--- config.mk ---
export PLATFORM = ihp-sg13g2
export DESIGN_NAME = scoreboard_unit
export DESIGN_NICKNAME = d
export VERILOG_FILES = /design/src/rtl/pipeline_pkg.sv /design/src/rtl/scoreboard_entry.sv /design/src/rtl/scoreboard_unit.sv
export SDC_FILE = /design/constraint.sdc
export NUM_CORES = 1
export LEC_CHECK = 0
export ABC_AREA = 1
export BUFFER_PORTS_ARGS = -buffer_cell sg13g2_buf_4
export CELL_PAD_IN_SITES_DETAIL_PLACEMENT = 1
export CELL_PAD_IN_SITES_GLOBAL_PLACEMENT = 1
export CORE_ASPECT_RATIO = 1.4
export CORE_UTILIZATION = 51
export DETAILED_ROUTE_END_ITERATION = 12
export HOLD_SLACK_MARGIN = 0.05
export PLACE_DENSITY_LB_ADDON = 0.1
export SLEW_MARGIN = 0
export SYNTH_ARGS = -nofsm -noshare
export SYNTH_HDL_FRONTEND = slang
export SYNTH_SLANG_ARGS = --single-unit
--- constraint.sdc ---
create_clock -name clk -period 4.1 [get_ports clk]
set_input_delay 0.41 -clock clk [delete_from_list [all_inputs] [get_ports clk]]
set_output_delay 0.41 -clock clk [all_outputs]
set_load 0.005 [all_outputs]
--- src/rtl/pipeline_pkg.sv ---
// -----------------------------------------------------------------------------
// pipeline_pkg
//   Shared types and constants for the ID-stage scoreboard.
//   - reg_idx_t  : 5-bit architectural register index
//   - REG_ZERO   : index of the hard-wired zero register (never tracked)
//   - DEF_CNT_W  : default per-register in-flight counter width
//   - CNT_MAX    : saturation value of a DEF_CNT_W-wide counter
//   - cnt_max()  : saturation value for an arbitrary counter width
// -----------------------------------------------------------------------------
package pipeline_pkg;

    typedef logic [4:0] reg_idx_t;

    localparam reg_idx_t REG_ZERO  = 5'd0;
    localparam int       DEF_CNT_W = 2;

    function automatic int cnt_max(input int width);
        return (1 << width) - 1;
    endfunction

    localparam int CNT_MAX = (1 << DEF_CNT_W) - 1;

endpackage

--- src/rtl/scoreboard_entry.sv ---
// -----------------------------------------------------------------------------
// scoreboard_entry
//   Tracking state for one architectural register: the number of writes in
//   flight (cnt) and whether the youngest of them is a load whose data is not
//   yet past MEM (late).
//
// Ports:
//   clk, reset    in   clock, synchronous active-high reset
//   inc           in   a writer of this register issues this cycle
//   inc_is_load   in   that writer is a load
//   mem_clr       in   a load to this register reached MEM/WB this cycle
//   dec           in   a write to this register retires this cycle
//   cnt           out  in-flight write count
//   late          out  youngest writer's result cannot be forwarded yet
//   underflow     out  retire seen while cnt is zero
// -----------------------------------------------------------------------------
module scoreboard_entry #(
    parameter int CNT_W = 2
) (
    input  logic             clk,
    input  logic             reset,
    input  logic             inc,
    input  logic             inc_is_load,
    input  logic             mem_clr,
    input  logic             dec,
    output logic [CNT_W-1:0] cnt,
    output logic             late,
    output logic             underflow
);

    logic [CNT_W-1:0] cnt_d, cnt_q;
    logic             late_d, late_q;
    logic             dec_ok;

    // A retire against an empty counter is an error, not a decrement.
    assign dec_ok = dec && (cnt_q != '0);

    always_comb begin
        // NOTE: every always_comb output gets a default first; a path that
        // leaves one unassigned would infer a latch.
        cnt_d  = cnt_q;
        late_d = late_q;

        // Issue and retire in the same cycle cancel out.
        if (inc && !dec_ok) begin
            cnt_d = cnt_q + CNT_W'(1);
        end else if (!inc && dec_ok) begin
            cnt_d = cnt_q - CNT_W'(1);
        end

        // The newest writer owns the flag, so issue beats a mem_done clear.
        if (inc) begin
            late_d = inc_is_load;
        end else if (mem_clr) begin
            late_d = 1'b0;
        end
    end

    always_ff @(posedge clk) begin
        // NOTE: sequential state uses non-blocking assignments so every flop
        // samples the pre-edge value of its neighbours.
        // NOTE: the per-register state is reset (not left to power-up value)
        // because idle/pending and the stall decision read it directly.
        if (reset) begin
            cnt_q  <= '0;
            late_q <= 1'b0;
        end else begin
            cnt_q  <= cnt_d;
            late_q <= late_d;
        end
    end

    assign cnt       = cnt_q;
    assign late      = late_q;
    assign underflow = dec && (cnt_q == '0);

endmodule

--- src/rtl/scoreboard_unit.sv ---
// -----------------------------------------------------------------------------
// scoreboard_unit
//   ID-stage write scoreboard. Tracks every in-flight register write from
//   issue until writeback and stalls issue when a source can't be bypassed
//   yet (load result not past MEM) or a destination counter is saturated.
//
// Optional build macro: SCOREBOARD_STATS_EN adds saturating 32-bit counters
//   stall_cycles and load_use_stalls as extra output ports.
//
// Ports:
//   clk, reset                      clock, synchronous active-high reset
//   issue_valid, issue_reg_write,
//   issue_is_load, issue_rd         instruction trying to leave ID
//   rs1, rs2, rs1_used, rs2_used    its source operands
//   mem_done_valid, mem_done_rd     load result reached MEM/WB
//   wb_valid, wb_rd                 register write retiring
//   stall, issue_fire               combinational issue control
//   pending                         per-register "writes in flight"
//   idle                            nothing in flight
//   err                             sticky: retire with no write in flight
//   stall_cycles, load_use_stalls   (SCOREBOARD_STATS_EN only)
// -----------------------------------------------------------------------------
module scoreboard_unit
    import pipeline_pkg::*;
#(
    parameter int NREGS = 32,
    parameter int CNT_W = DEF_CNT_W
) (
    input  logic             clk,
    input  logic             reset,
    input  logic             issue_valid,
    input  logic             issue_reg_write,
    input  logic             issue_is_load,
    input  logic [4:0]       issue_rd,
    input  logic [4:0]       rs1,
    input  logic [4:0]       rs2,
    input  logic             rs1_used,
    input  logic             rs2_used,
    input  logic             mem_done_valid,
    input  logic [4:0]       mem_done_rd,
    input  logic             wb_valid,
    input  logic [4:0]       wb_rd,
    output logic             stall,
    output logic             issue_fire,
    output logic [NREGS-1:0] pending,
    output logic             idle,
    output logic             err
`ifdef SCOREBOARD_STATS_EN
    ,
    output logic [31:0]      stall_cycles,
    output logic [31:0]      load_use_stalls
`endif
);

    localparam logic [CNT_W-1:0] FULL_CNT = CNT_W'(cnt_max(CNT_W));

    logic [NREGS-1:0][CNT_W-1:0] cnt_vec;
    logic [NREGS-1:0]            late_vec;
    logic [NREGS-1:0]            underflow_vec;

    logic hazard1, hazard2, full, load_use;
    logic issue_wr_en;
    logic err_d, err_q;

    // x0 carries no state.
    assign cnt_vec[0]       = '0;
    assign late_vec[0]      = 1'b0;
    assign underflow_vec[0] = 1'b0;

    assign issue_wr_en = issue_fire && issue_reg_write && (issue_rd != REG_ZERO);

    for (genvar r = 1; r < NREGS; r++) begin : g_entry
        scoreboard_entry #(
            .CNT_W (CNT_W)
        ) u_entry (
            .clk         (clk),
            .reset       (reset),
            .inc         (issue_wr_en && (issue_rd == reg_idx_t'(r))),
            .inc_is_load (issue_is_load),
            .mem_clr     (mem_done_valid && (mem_done_rd == reg_idx_t'(r))),
            .dec         (wb_valid && (wb_rd == reg_idx_t'(r))),
            .cnt         (cnt_vec[r]),
            .late        (late_vec[r]),
            .underflow   (underflow_vec[r])
        );
    end

    // Stall looks only at registered state: mem_done is not bypassed, so a
    // load-use pair releases the cycle after the load leaves MEM.
    assign hazard1  = rs1_used && (rs1 != REG_ZERO) && late_vec[rs1];
    assign hazard2  = rs2_used && (rs2 != REG_ZERO) && late_vec[rs2];
    assign full     = issue_reg_write && (issue_rd != REG_ZERO) &&
                      (cnt_vec[issue_rd] == FULL_CNT);
    assign load_use = issue_valid && (hazard1 || hazard2);

    assign stall      = issue_valid && (hazard1 || hazard2 || full);
    assign issue_fire = issue_valid && !stall;

    always_comb begin
        pending = '0;
        for (int r = 1; r < NREGS; r++) begin
            pending[r] = |cnt_vec[r];
        end
    end

    assign idle = ~|pending;

    assign err_d = err_q || (|underflow_vec);

    always_ff @(posedge clk) begin
        if (reset) begin
            err_q <= 1'b0;
        end else begin
            err_q <= err_d;
        end
    end

    assign err = err_q;

`ifdef SCOREBOARD_STATS_EN
    logic [31:0] stall_cycles_d, stall_cycles_q;
    logic [31:0] load_use_stalls_d, load_use_stalls_q;

    // Both counters saturate rather than wrap.
    always_comb begin
        stall_cycles_d    = stall_cycles_q;
        load_use_stalls_d = load_use_stalls_q;
        if (stall && (stall_cycles_q != 32'hFFFF_FFFF)) begin
            stall_cycles_d = stall_cycles_q + 32'd1;
        end
        if (load_use && (load_use_stalls_q != 32'hFFFF_FFFF)) begin
            load_use_stalls_d = load_use_stalls_q + 32'd1;
        end
    end

    always_ff @(posedge clk) begin
        if (reset) begin
            stall_cycles_q    <= '0;
            load_use_stalls_q <= '0;
        end else begin
            stall_cycles_q    <= stall_cycles_d;
            load_use_stalls_q <= load_use_stalls_d;
        end
    end

    assign stall_cycles    = stall_cycles_q;
    assign load_use_stalls = load_use_stalls_q;
`endif

endmodule

==> flow_summary.json, run 1 <==
{
  "track_usage": 0.1339,
  "arrival_ps": 2900,
  "p_leak_nw": 633.6,
  "power_frac_clock": 0.373,
  "cts_buffers": 17,
  "fin_ws_ps": 1378,
  "rsz0062_at_grt": "false",
  "crit_chain": "buf_4 > inv_4 > nand2_1 > buf_1 > nor2_2 > nand2_1 > nand3_1 > nor2_2 > nand2_1 > nor2b_1 > nor2_2 > nand4_1 > nor2b_2 > buf_1 > buf_1 > buf_1 > nand2_1 > nand2_1 > nand2_2 > nand3_1 > nand2_1 > nor2b_2",
  "ys_ff_latch": 94,
  "drt_iter0_markers": 641,
  "die_height_um": 234.8,
  "start_kind": "primary input",
  "io_pins": 70,
  "ys_types": 30,
  "vias_per_cell": 6.099,
  "cp_max_fo": 8,
  "syn_inst": 1210,
  "drv_cap": 0,
  "grt_overflow_total": 0,
  "worst_slew_pin_slew_ps": 588.4,
  "cts_setup_buffers": 0,
  "start_util": 0.5206,
  "critical_path.top_delay_family": "simple AND/OR/NAND/NOR gates",
  "cts_tree": "built",
  "drt_first_pass_iters": 5,
  "fill_cells": 2159,
  "critPathRequiredTime_ps": 4270,
  "post-route-util": 0.5919,
  "pre_cts_slack_ps": 1109,
  "power.total_mw": 2.386,
  "worstSetupEndpointType": "flop",
  "skew_ps": 34.18,
  "setup-tns-final_ps": 0,
  "pwr-share-comb": 0.096,
  "cts_resized": 0,
  "fmax_ghz": 0.3673,
  "drc_errors": 0,
  "cts_root_buf": "buf_8",
  "power_per_cell_area_nw_per_um2": 144.4,
  "synth_seq_area_share": 0.3167,
  "synthToLayoutAreaGrowth_pct": 13.69,
  "cts_sinks": 94,
  "p_switching_uw": 461.2,
  "reg2reg_to": "g_entry[31].u_entry.cnt[1]$_SDFFE_PP0P_",
  "syn_area_um2": 14540,
  "final_cell_mix": "248 x nand2_1, 171 x nor2_1, 139 x nand3_1",
  "vias": 8453,
  "slew_headroom": 0.7653,
  "grt_pass1_wl_um": 61680,
  "antenna_cells": 0,
  "hold_depth": 2,
  "worstHoldPathType": "flop to flop",
  "switching_share": 0.1933,
  "num_rows": 52,
  "cp_slowest_cell": "buf_1",
  "hpwlAfterDp_um": 34320,
  "clockBufferDepth": 2,
  "grt_max_degree": 17,
  "fin_crit_sh": 0.6640,
  "p_seq_frac": 0.531,
  "critPathKind": "primary input to flop",
  "irDropWorstVdd_v": 0.004856,
  "place_congestion": 0.5135,
  "die_area_um2": 41720,
  "r2r-start": "g_entry[19].u_entry.cnt[0]$_SDFFE_PP0P_",
  "cts_hold_buf": 0,
  "drive_gt1_frac": 0.1696,
  "status": "finished, violations left",
  "antenna_found_initial": 0,
  "slowest_delay_ps": 210,
  "setup_violations": 0,
  "core_um2": 27930,
  "syn_avg_cell_area_um2": 12.02,
  "path_buf_inv": 6,
  "antenna_left": 0,
  "cts_htree_levels": 4,
  "crit_top_cell": "nand2_1",
  "finalHoldViolations": 0,
  "io_buffers": 68,
  "ys_warn_count": 1,
  "num_tap_cells": 0,
  "clock_latency_ps": 310,
  "r2r_cells": 20,
  "min_to": "g_entry[2].u_entry.late$_SDFFE_PP0P_",
  "r2r_slack_ps": 1630,
  "maxSlewViolCount": 0,
  "die_w_um": 177.7,
  "layout.cells.most_common": "nand2_1",
  "nets": 1420,
  "intPower_mw": 1.924,
  "wl_per_cell_um": 29.48,
  "worstHoldStart": "g_entry[2].u_entry.late$_SDFFE_PP0P_",
  "critPathLaunch": "issue_rd[0]",
  "multi_input_area_um2": 8557,
  "seqCellArea_um2": 4605,
  "violations": "fanout limit",
  "grt_pass1_vias": 8416,
  "clk_pin_slew_worst_paths_ps": 30,
  "finalCriticalPeriod_ps": 2722,
  "drv_fanout": 1,
  "drt_wl_total_um": 40860
}
==> stage by stage <==
step / cells / hold slack [ps] / area (µm²)
CTS: 1386 / 305.9 / 16530
floorplan: 1303 / 279.1 / 15210
global placement: 1367 / 290.8 / 15770
global route: 1386 / 269.3 / 16530
finish: 1386 / 302.2 / 16530
detailed placement: 1367 / 296.2 / 15770
==> power groups by stage <==
stage	Sequential [mW]	Clock, mW	Combinational [mW]
after floorplan	1.28	0	0.147
after global placement	1.28	0	0.220
after detailed placement	1.28	0	0.225
after CTS	1.27	0.900	0.226
after global routing	1.27	0.937	0.252
final	1.27	0.890	0.230
==> logic make-up (layout without fill, tap and decap cells) <==
| group | after synthesis | in the layout | share of synthesized area |
|---|---|---|---|
| AND/OR/NAND/NOR | 787 | 787 | 0.4639 |
| flip-flops | 94 | 94 | 0.3167 |
| other | 2 | 95 | 0.0009984 |
| XOR/XNOR | 46 | 46 | 0.04593 |
| buffers and inverters | 155 | 238 | 0.09372 |
| AO/OA/AOI/OAI | 126 | 126 | 0.07874 |
==> state kept, by name, indices dropped and copies added, names as in the netlist <==
| register | cells |
|---|---|
| g_entry.u_entry.cnt | 62 |
| err | 1 |
| g_entry.u_entry.late | 31 |
==> metal layers <==
metal	vias up	track usage	wire length, µm
Metal1	4172	-	-
Metal2	3941	0.3559	21690
Metal3	334	0.1798	15730
Metal4	6	0.02067	3404
Metal5	-	0	43
==> worst max path at each step <==
stage               cells past startpoint                                      end
floorplan                              22  g_entry[23].u_entry.cnt[1]$_SDFFE_PP0P_
global placement                       22  g_entry[31].u_entry.cnt[1]$_SDFFE_PP0P_
global route                           22  g_entry[31].u_entry.cnt[1]$_SDFFE_PP0P_
detailed placement                     22  g_entry[31].u_entry.cnt[1]$_SDFFE_PP0P_
finish                                 22  g_entry[31].u_entry.cnt[1]$_SDFFE_PP0P_
CTS                                    22  g_entry[31].u_entry.cnt[1]$_SDFFE_PP0P_
==> cells in the mapped netlist (all sizes together) <==
| cell type | instances | area share |
|---|---|---|
| dfrbpq | 94 | 0.32 |
| a22oi | 1 | 0.00075 |
| nand4 | 5 | 0.0037 |
| o21ai | 69 | 0.043 |
| buf | 44 | 0.050 |
| xnor2 | 46 | 0.046 |
| tielo | 1 | 0.00050 |
| nand3 | 139 | 0.087 |
| nor3 | 9 | 0.0056 |
| nand3b | 4 | 0.0035 |
| a21oi | 56 | 0.035 |
| nor2b | 53 | 0.037 |
| and4 | 1 | 0.0010 |
| inv | 111 | 0.044 |
| nor4 | 14 | 0.010 |
| nand2 | 332 | 0.19 |
| nor2 | 197 | 0.10 |
| nand2b | 32 | 0.023 |
| tiehi | 1 | 0.00050 |
| and2 | 1 | 0.00062 |
==> worst min-delay path: cells and delay by family, from the launching register on <==
kind / cells / cell delay, ps
AND/OR/NAND/NOR: 1 / 40
flip-flops: 1 / 180
AO/OA/AOI/OAI: 1 / 50
==> final cells by class <==
cell class / instances / share of cell area
multi-input cells: 959 / 0.5177
flip-flops and latches: 94 / 0.2786
repair buffers: 108 / 0.07728
clock buffers: 17 / 0.04533
tie cells: 95 / 0.04171
inverters: 111 / 0.03875
clock inverters: 2 / 0.0006586
(Power assumes the default switching activity.)
==> run 2: changes to the inputs <==
- CORE_UTILIZATION: 51 -> 42
- clock period: 4.1 -> 2.34 ns (I/O delays scaled with it)
==> flow_summary.json, run 2 (synthesized netlist as in run 1, its figures left out) <==
{
  "status": "finished, violations left",
  "violations": "fanout limit",
  "pre_cts_slack_ps": 19.21,
  "pwr-share-comb": 0.098,
  "power.total_mw": 4.187,
  "fin_ws_ps": 292.9,
  "worstHoldStart": "reset",
  "grt_pass1_wl_um": 61050,
  "vias": 8245,
  "die_height_um": 255.1,
  "critPathLaunch": "issue_rd[0]",
  "fin_crit_sh": 0.8748,
  "num_rows": 57,
  "antenna_cells": 0,
  "final_cell_mix": "247 x nand2_1, 171 x nor2_1, 139 x nand3_1",
  "largest_reg_flops": 62,
  "p_leak_nw": 995.9,
  "cts_resized": 0,
  "wl_per_cell_um": 29.04,
  "wl_metal3_um": 15670,
  "p_seq_frac": 0.530,
  "skew_ps": 4.460,
  "cts_hold_buf": 0,
  "antenna_left": 0,
  "cp-endpoint": "g_entry[31].u_entry.cnt[0]$_SDFFE_PP0P_",
  "track_usage": 0.1129,
  "layout.cells.most_common": "nand2_1",
  "irDropWorstVdd_v": 0.008738,
  "drt_iter0_markers": 520,
  "cts_setup_buffers": 0,
  "num_tap_cells": 0,
  "hpwlAfterDp_um": 34750,
  "intPower_mw": 3.378,
  "drv_fanout": 1,
  "drv_cap": 0,
  "die_area_um2": 49050,
  "worst_slew_pin_slew_ps": 502.6,
  "arrival_ps": 2230,
  "power_frac_clock": 0.372,
  "finalHoldViolations": 0,
  "grt_pass1_vias": 8367,
  "critPathRequiredTime_ps": 2520,
  "clockBufferDepth": 2,
  "p_switching_uw": 808.0,
  "finalCriticalPeriod_ps": 2047,
  "fmax_ghz": 0.4885,
  "cp_max_fo": 8,
  "io_pins": 70,
  "worstHoldPathType": "primary input to flop",
  "grt_max_degree": 17,
  "place_congestion": 0.5011,
  "maxSlewViolCount": 0,
  "nets": 1439,
  "power_per_cell_area_nw_per_um2": 250.2,
  "r2r_slack_ps": 300,
  "critPathKind": "primary input to flop",
  "r2r-start": "g_entry[3].u_entry.late$_SDFFE_PP0P_",
  "cts_htree_levels": 4,
  "drc_errors": 0,
  "clock_latency_ps": 300,
  "drive_gt1_frac": 0.1758,
  "core_um2": 33820,
  "cts_root_buf": "buf_8",
  "cts_buffers": 17,
  "switching_share": 0.1930,
  "drt_wl_total_um": 40800,
  "r2r_cells": 18,
  "setup_violations": 0,
  "grt_overflow_total": 0,
  "worstSetupEndpointType": "flop",
  "cts_tree": "built",
  "io_buffers": 68,
  "antenna_found_initial": 0,
  "clk_pin_slew_worst_paths_ps": 30,
  "start_util": 0.4299,
  "drt_first_pass_iters": 5,
  "wl_metal2_um": 22800,
  "setup-tns-final_ps": 0,
  "cts_sinks": 94,
  "start_kind": "primary input",
  "vias_per_cell": 5.868,
  "synthToLayoutAreaGrowth_pct": 15.11,
  "slew_headroom": 0.7996,
  "wl_metal4_um": 2238,
  "rsz0062_at_grt": "false",
  "die_w_um": 192.2,
  "reg2reg_to": "g_entry[31].u_entry.cnt[0]$_SDFFE_PP0P_"
}
run 2: changes by cell type in the layout (fill, tap and decap cells not counted), sizes merged:
cell,delta
buf,+19
run 2: power by group through the flow:
stage	combinational (mW)	sequential, mW	clock (mW)
3_3_place_gp	0.400	2.24	0
5_1_grt	0.454	2.22	1.64
6_report	0.410	2.22	1.56
2_1_floorplan	0.257	2.23	0
3_5_place_dp	0.405	2.24	0
4_1_cts	0.407	2.22	1.58
run 2: layer usage:
layer   vias to the layer above  global-route usage  share of wire
Metal1                     4222                   -              -
Metal2                     3806              0.3063           0.56
Metal3                      213              0.1527           0.38
Metal4                        4            0.006927          0.055
Metal5                        -           0.0008694         0.0023
run 2: metrics by stage:
stage               std cells  area (µm²)  hold slack (ps)  utilization
finish                   1405       16740            89.18       0.4949
global route             1405       16740            63.04       0.4949
CTS                      1405       16730            62.89       0.4947
detailed placement       1386       15970            296.8       0.4722
global placement         1386       15970            293.5       0.4722
floorplan                1303       15210            279.1            -
run 2: worst min-delay path by stage:
stage	endpoint	slack (ps)	cells past startpoint
2_1_floorplan	g_entry[10].u_entry.late$_SDFFE_PP0P_	280	2
3_3_place_gp	g_entry[13].u_entry.late$_SDFFE_PP0P_	290	2
3_5_place_dp	g_entry[13].u_entry.late$_SDFFE_PP0P_	300	2
4_1_cts	g_entry[6].u_entry.late$_SDFFE_PP0P_	60	2
5_1_grt	g_entry[6].u_entry.late$_SDFFE_PP0P_	60	2
6_report	g_entry[6].u_entry.late$_SDFFE_PP0P_	90	2
run 2: layout make-up:
type	count	area [µm²]
timing repair buffer	127	1481
tie	95	689.5
fill	2598	17080
clock buffer	17	749.3
inverter	111	640.5
multi-input combinational	959	8560
sequential	94	4605
clock inverter	2	10.89
run 2: critical path, cell delays in order:
cell and delay (ps):
buf_4 110, inv_4 40, nand2_1 100, buf_1 210
o21ai_1 120, nor2_2 60, nor2_1 40, nor2_2 50
nand2_1 60, nand2_1 40, nor2b_1 40, nor2_2 60
nand4_1 210, nor2b_2 130, buf_1 240, nand2_1 180
xnor2_1 140, xnor2_1 100, nor2_1 60
==> run 3: changes to the inputs <==
- RECOVER_POWER: default -> 100
==> flow_summary.json, run 3 (synthesized netlist as in run 1, its figures left out) <==
{
  "status": "finished, violations left",
  "violations": "fanout limit",
  "fin_crit_sh": 0.8904,
  "seqCellArea_um2": 4605,
  "slowest_delay_ps": 220,
  "drt_iter0_markers": 511,
  "start_util": 0.4299,
  "irDropWorstVdd_v": 0.01264,
  "cts_hold_buf": 0,
  "switching_share": 0.1926,
  "drt_first_pass_iters": 4,
  "p_leak_nw": 995.1,
  "arrival_ps": 2260,
  "drt_wl_total_um": 40910,
  "antenna_found_initial": 0,
  "fill_cells": 2610,
  "critPathRequiredTime_ps": 2520,
  "largest_reg_flops": 62,
  "p_seq_frac": 0.531,
  "clockBufferDepth": 2,
  "cp_slowest_cell": "nand4_1",
  "power.total_mw": 4.178,
  "cp_max_fo": 8,
  "path_buf_inv": 1,
  "clk_pin_slew_worst_paths_ps": 30,
  "pre_cts_slack_ps": 19.21,
  "cts_sinks": 94,
  "wl_per_cell_um": 29.12,
  "io_buffers": 68,
  "drive_gt1_frac": 0.1238,
  "power_frac_clock": 0.373,
  "grt_pass1_wl_um": 61050,
  "finalCriticalPeriod_ps": 2083,
  "setup_violations": 0,
  "synthToLayoutAreaGrowth_pct": 14.25,
  "intPower_mw": 3.373,
  "power_per_cell_area_nw_per_um2": 251.5,
  "core_um2": 33820,
  "start_kind": "flop",
  "maxSlewViolCount": 0,
  "pwr-share-comb": 0.096,
  "finalHoldViolations": 0,
  "worstHoldPathType": "primary input to flop",
  "clock_latency_ps": 300,
  "placed_area_um2": 15970,
  "rsz0062_at_grt": "false",
  "cts_buffers": 17,
  "place_congestion": 0.5011,
  "vias_per_cell": 5.895,
  "antenna_left": 0,
  "die_area_um2": 49050,
  "die_w_um": 192.2,
  "drv_cap": 0,
  "final_cell_mix": "279 x nand2_1, 171 x nor2_1, 139 x nand3_1",
  "multi_input_area_um2": 8444,
  "grt_pass1_vias": 8367,
  "final_area_um2": 16610,
  "cts_htree_levels": 4,
  "dp_cells": 1386,
  "slew_headroom": 0.8140,
  "worst_slew_pin_slew_ps": 466.3,
  "drv_fanout": 1,
  "nets": 1439,
  "fin_cells": 1405,
  "cts_tree": "built",
  "track_usage": 0.1129,
  "worstSetupEndpointType": "flop",
  "drc_errors": 0,
  "die_height_um": 255.1,
  "hpwlAfterDp_um": 34750,
  "antenna_cells": 0,
  "io_pins": 70,
  "critPathKind": "flop to flop",
  "critical_path.top_delay_family": "simple AND/OR/NAND/NOR gates",
  "fmax_ghz": 0.4800,
  "cts_root_buf": "buf_8",
  "num_rows": 57,
  "fin_ws_ps": 256.6,
  "skew_ps": 5.127,
  "grt_max_degree": 17,
  "vias": 8282,
  "grt_overflow_total": 0,
  "crit_top_cell": "nand2_1",
  "setup-tns-final_ps": 0,
  "num_tap_cells": 0,
  "layout.cells.most_common": "nand2_1",
  "crit_chain": "nor2_1 > nor2_1 > nand2_1 > nand2_1 > nand2_1 > nand2_1 > nor2b_1 > nand2_1 > nand2_1 > nor2_1 > nor2_1 > nand4_1 > nor2b_2 > buf_1 > nand2_1 > nand2_1 > nand2_1 > nand3_1 > nand2_1 > nor2b_2",
  "p_switching_uw": 804.8
}
-- run 3: area by class of cell --
class / instances / area share
tie cells: 95 / 0.04151
repair buffers: 127 / 0.08902
clock buffers: 17 / 0.04511
flip-flops and latches: 94 / 0.2772
multi-input cells: 959 / 0.5084
inverters: 111 / 0.03812
clock inverters: 2 / 0.0006554
-- run 3: power by group through the flow --
stage,registers (mW),clock network (mW),logic (mW)
5_1_grt,2.22,1.64,0.446
6_report,2.22,1.56,0.401
3_5_place_dp,2.24,0,0.405
4_1_cts,2.22,1.58,0.407
2_1_floorplan,2.23,0,0.257
3_3_place_gp,2.24,0,0.400
-- run 3: final timing paths --
check,from,endpoint,slack (ps),cells past startpoint
max,g_entry[3].u_entry.late$_SDFFE_PP0P_,g_entry[26].u_entry.cnt[1]$_SDFFE_PP0P_,260,20
min,reset,g_entry[6].u_entry.late$_SDFFE_PP0P_,90,2
max reg2reg,g_entry[3].u_entry.late$_SDFFE_PP0P_,g_entry[26].u_entry.cnt[1]$_SDFFE_PP0P_,260,20
min reg2reg,g_entry[10].u_entry.late$_SDFFE_PP0P_,g_entry[10].u_entry.late$_SDFFE_PP0P_,300,2
-- run 3: per-stage QoR --
step | util | hold WS, ps
global route | 0.4912 | 63.04
detailed placement | 0.4722 | 296.8
floorplan | - | 279.1
CTS | 0.4947 | 62.89
finish | 0.4912 | 88.73
global placement | 0.4722 | 293.5
-- run 3: per-layer routing --
layer	part of all wire	up-vias	track usage	wire length (µm)
Metal1	-	4219	-	-
Metal2	0.55	3846	0.3063	22610
Metal3	0.39	213	0.1527	15810
Metal4	0.059	4	0.006927	2397
Metal5	0.0025	-	0.0008694	102
-- run 3: worst register-to-register path, stage delays in order, from the launching register on --
cell and delay (ps):
dfrbpq_1 200, nor2_1 90, nor2_1 50, nand2_1 40, nand2_1 60, nand2_1 40, nand2_1 50, nor2b_1 60
nand2_1 50, nand2_1 50, nor2_1 40, nor2_1 150, nand4_1 230, nor2b_2 130, buf_1 220, nand2_1 190
nand2_1 70, nand2_1 80, nand3_1 50, nand2_1 80, nor2b_2 60
-- run 3: what timing repair did --
item / CTS / global route
setup buffers: 0 / 0
resized for setup: 0 / 2
endpoints found under the setup margin: 0 / 1
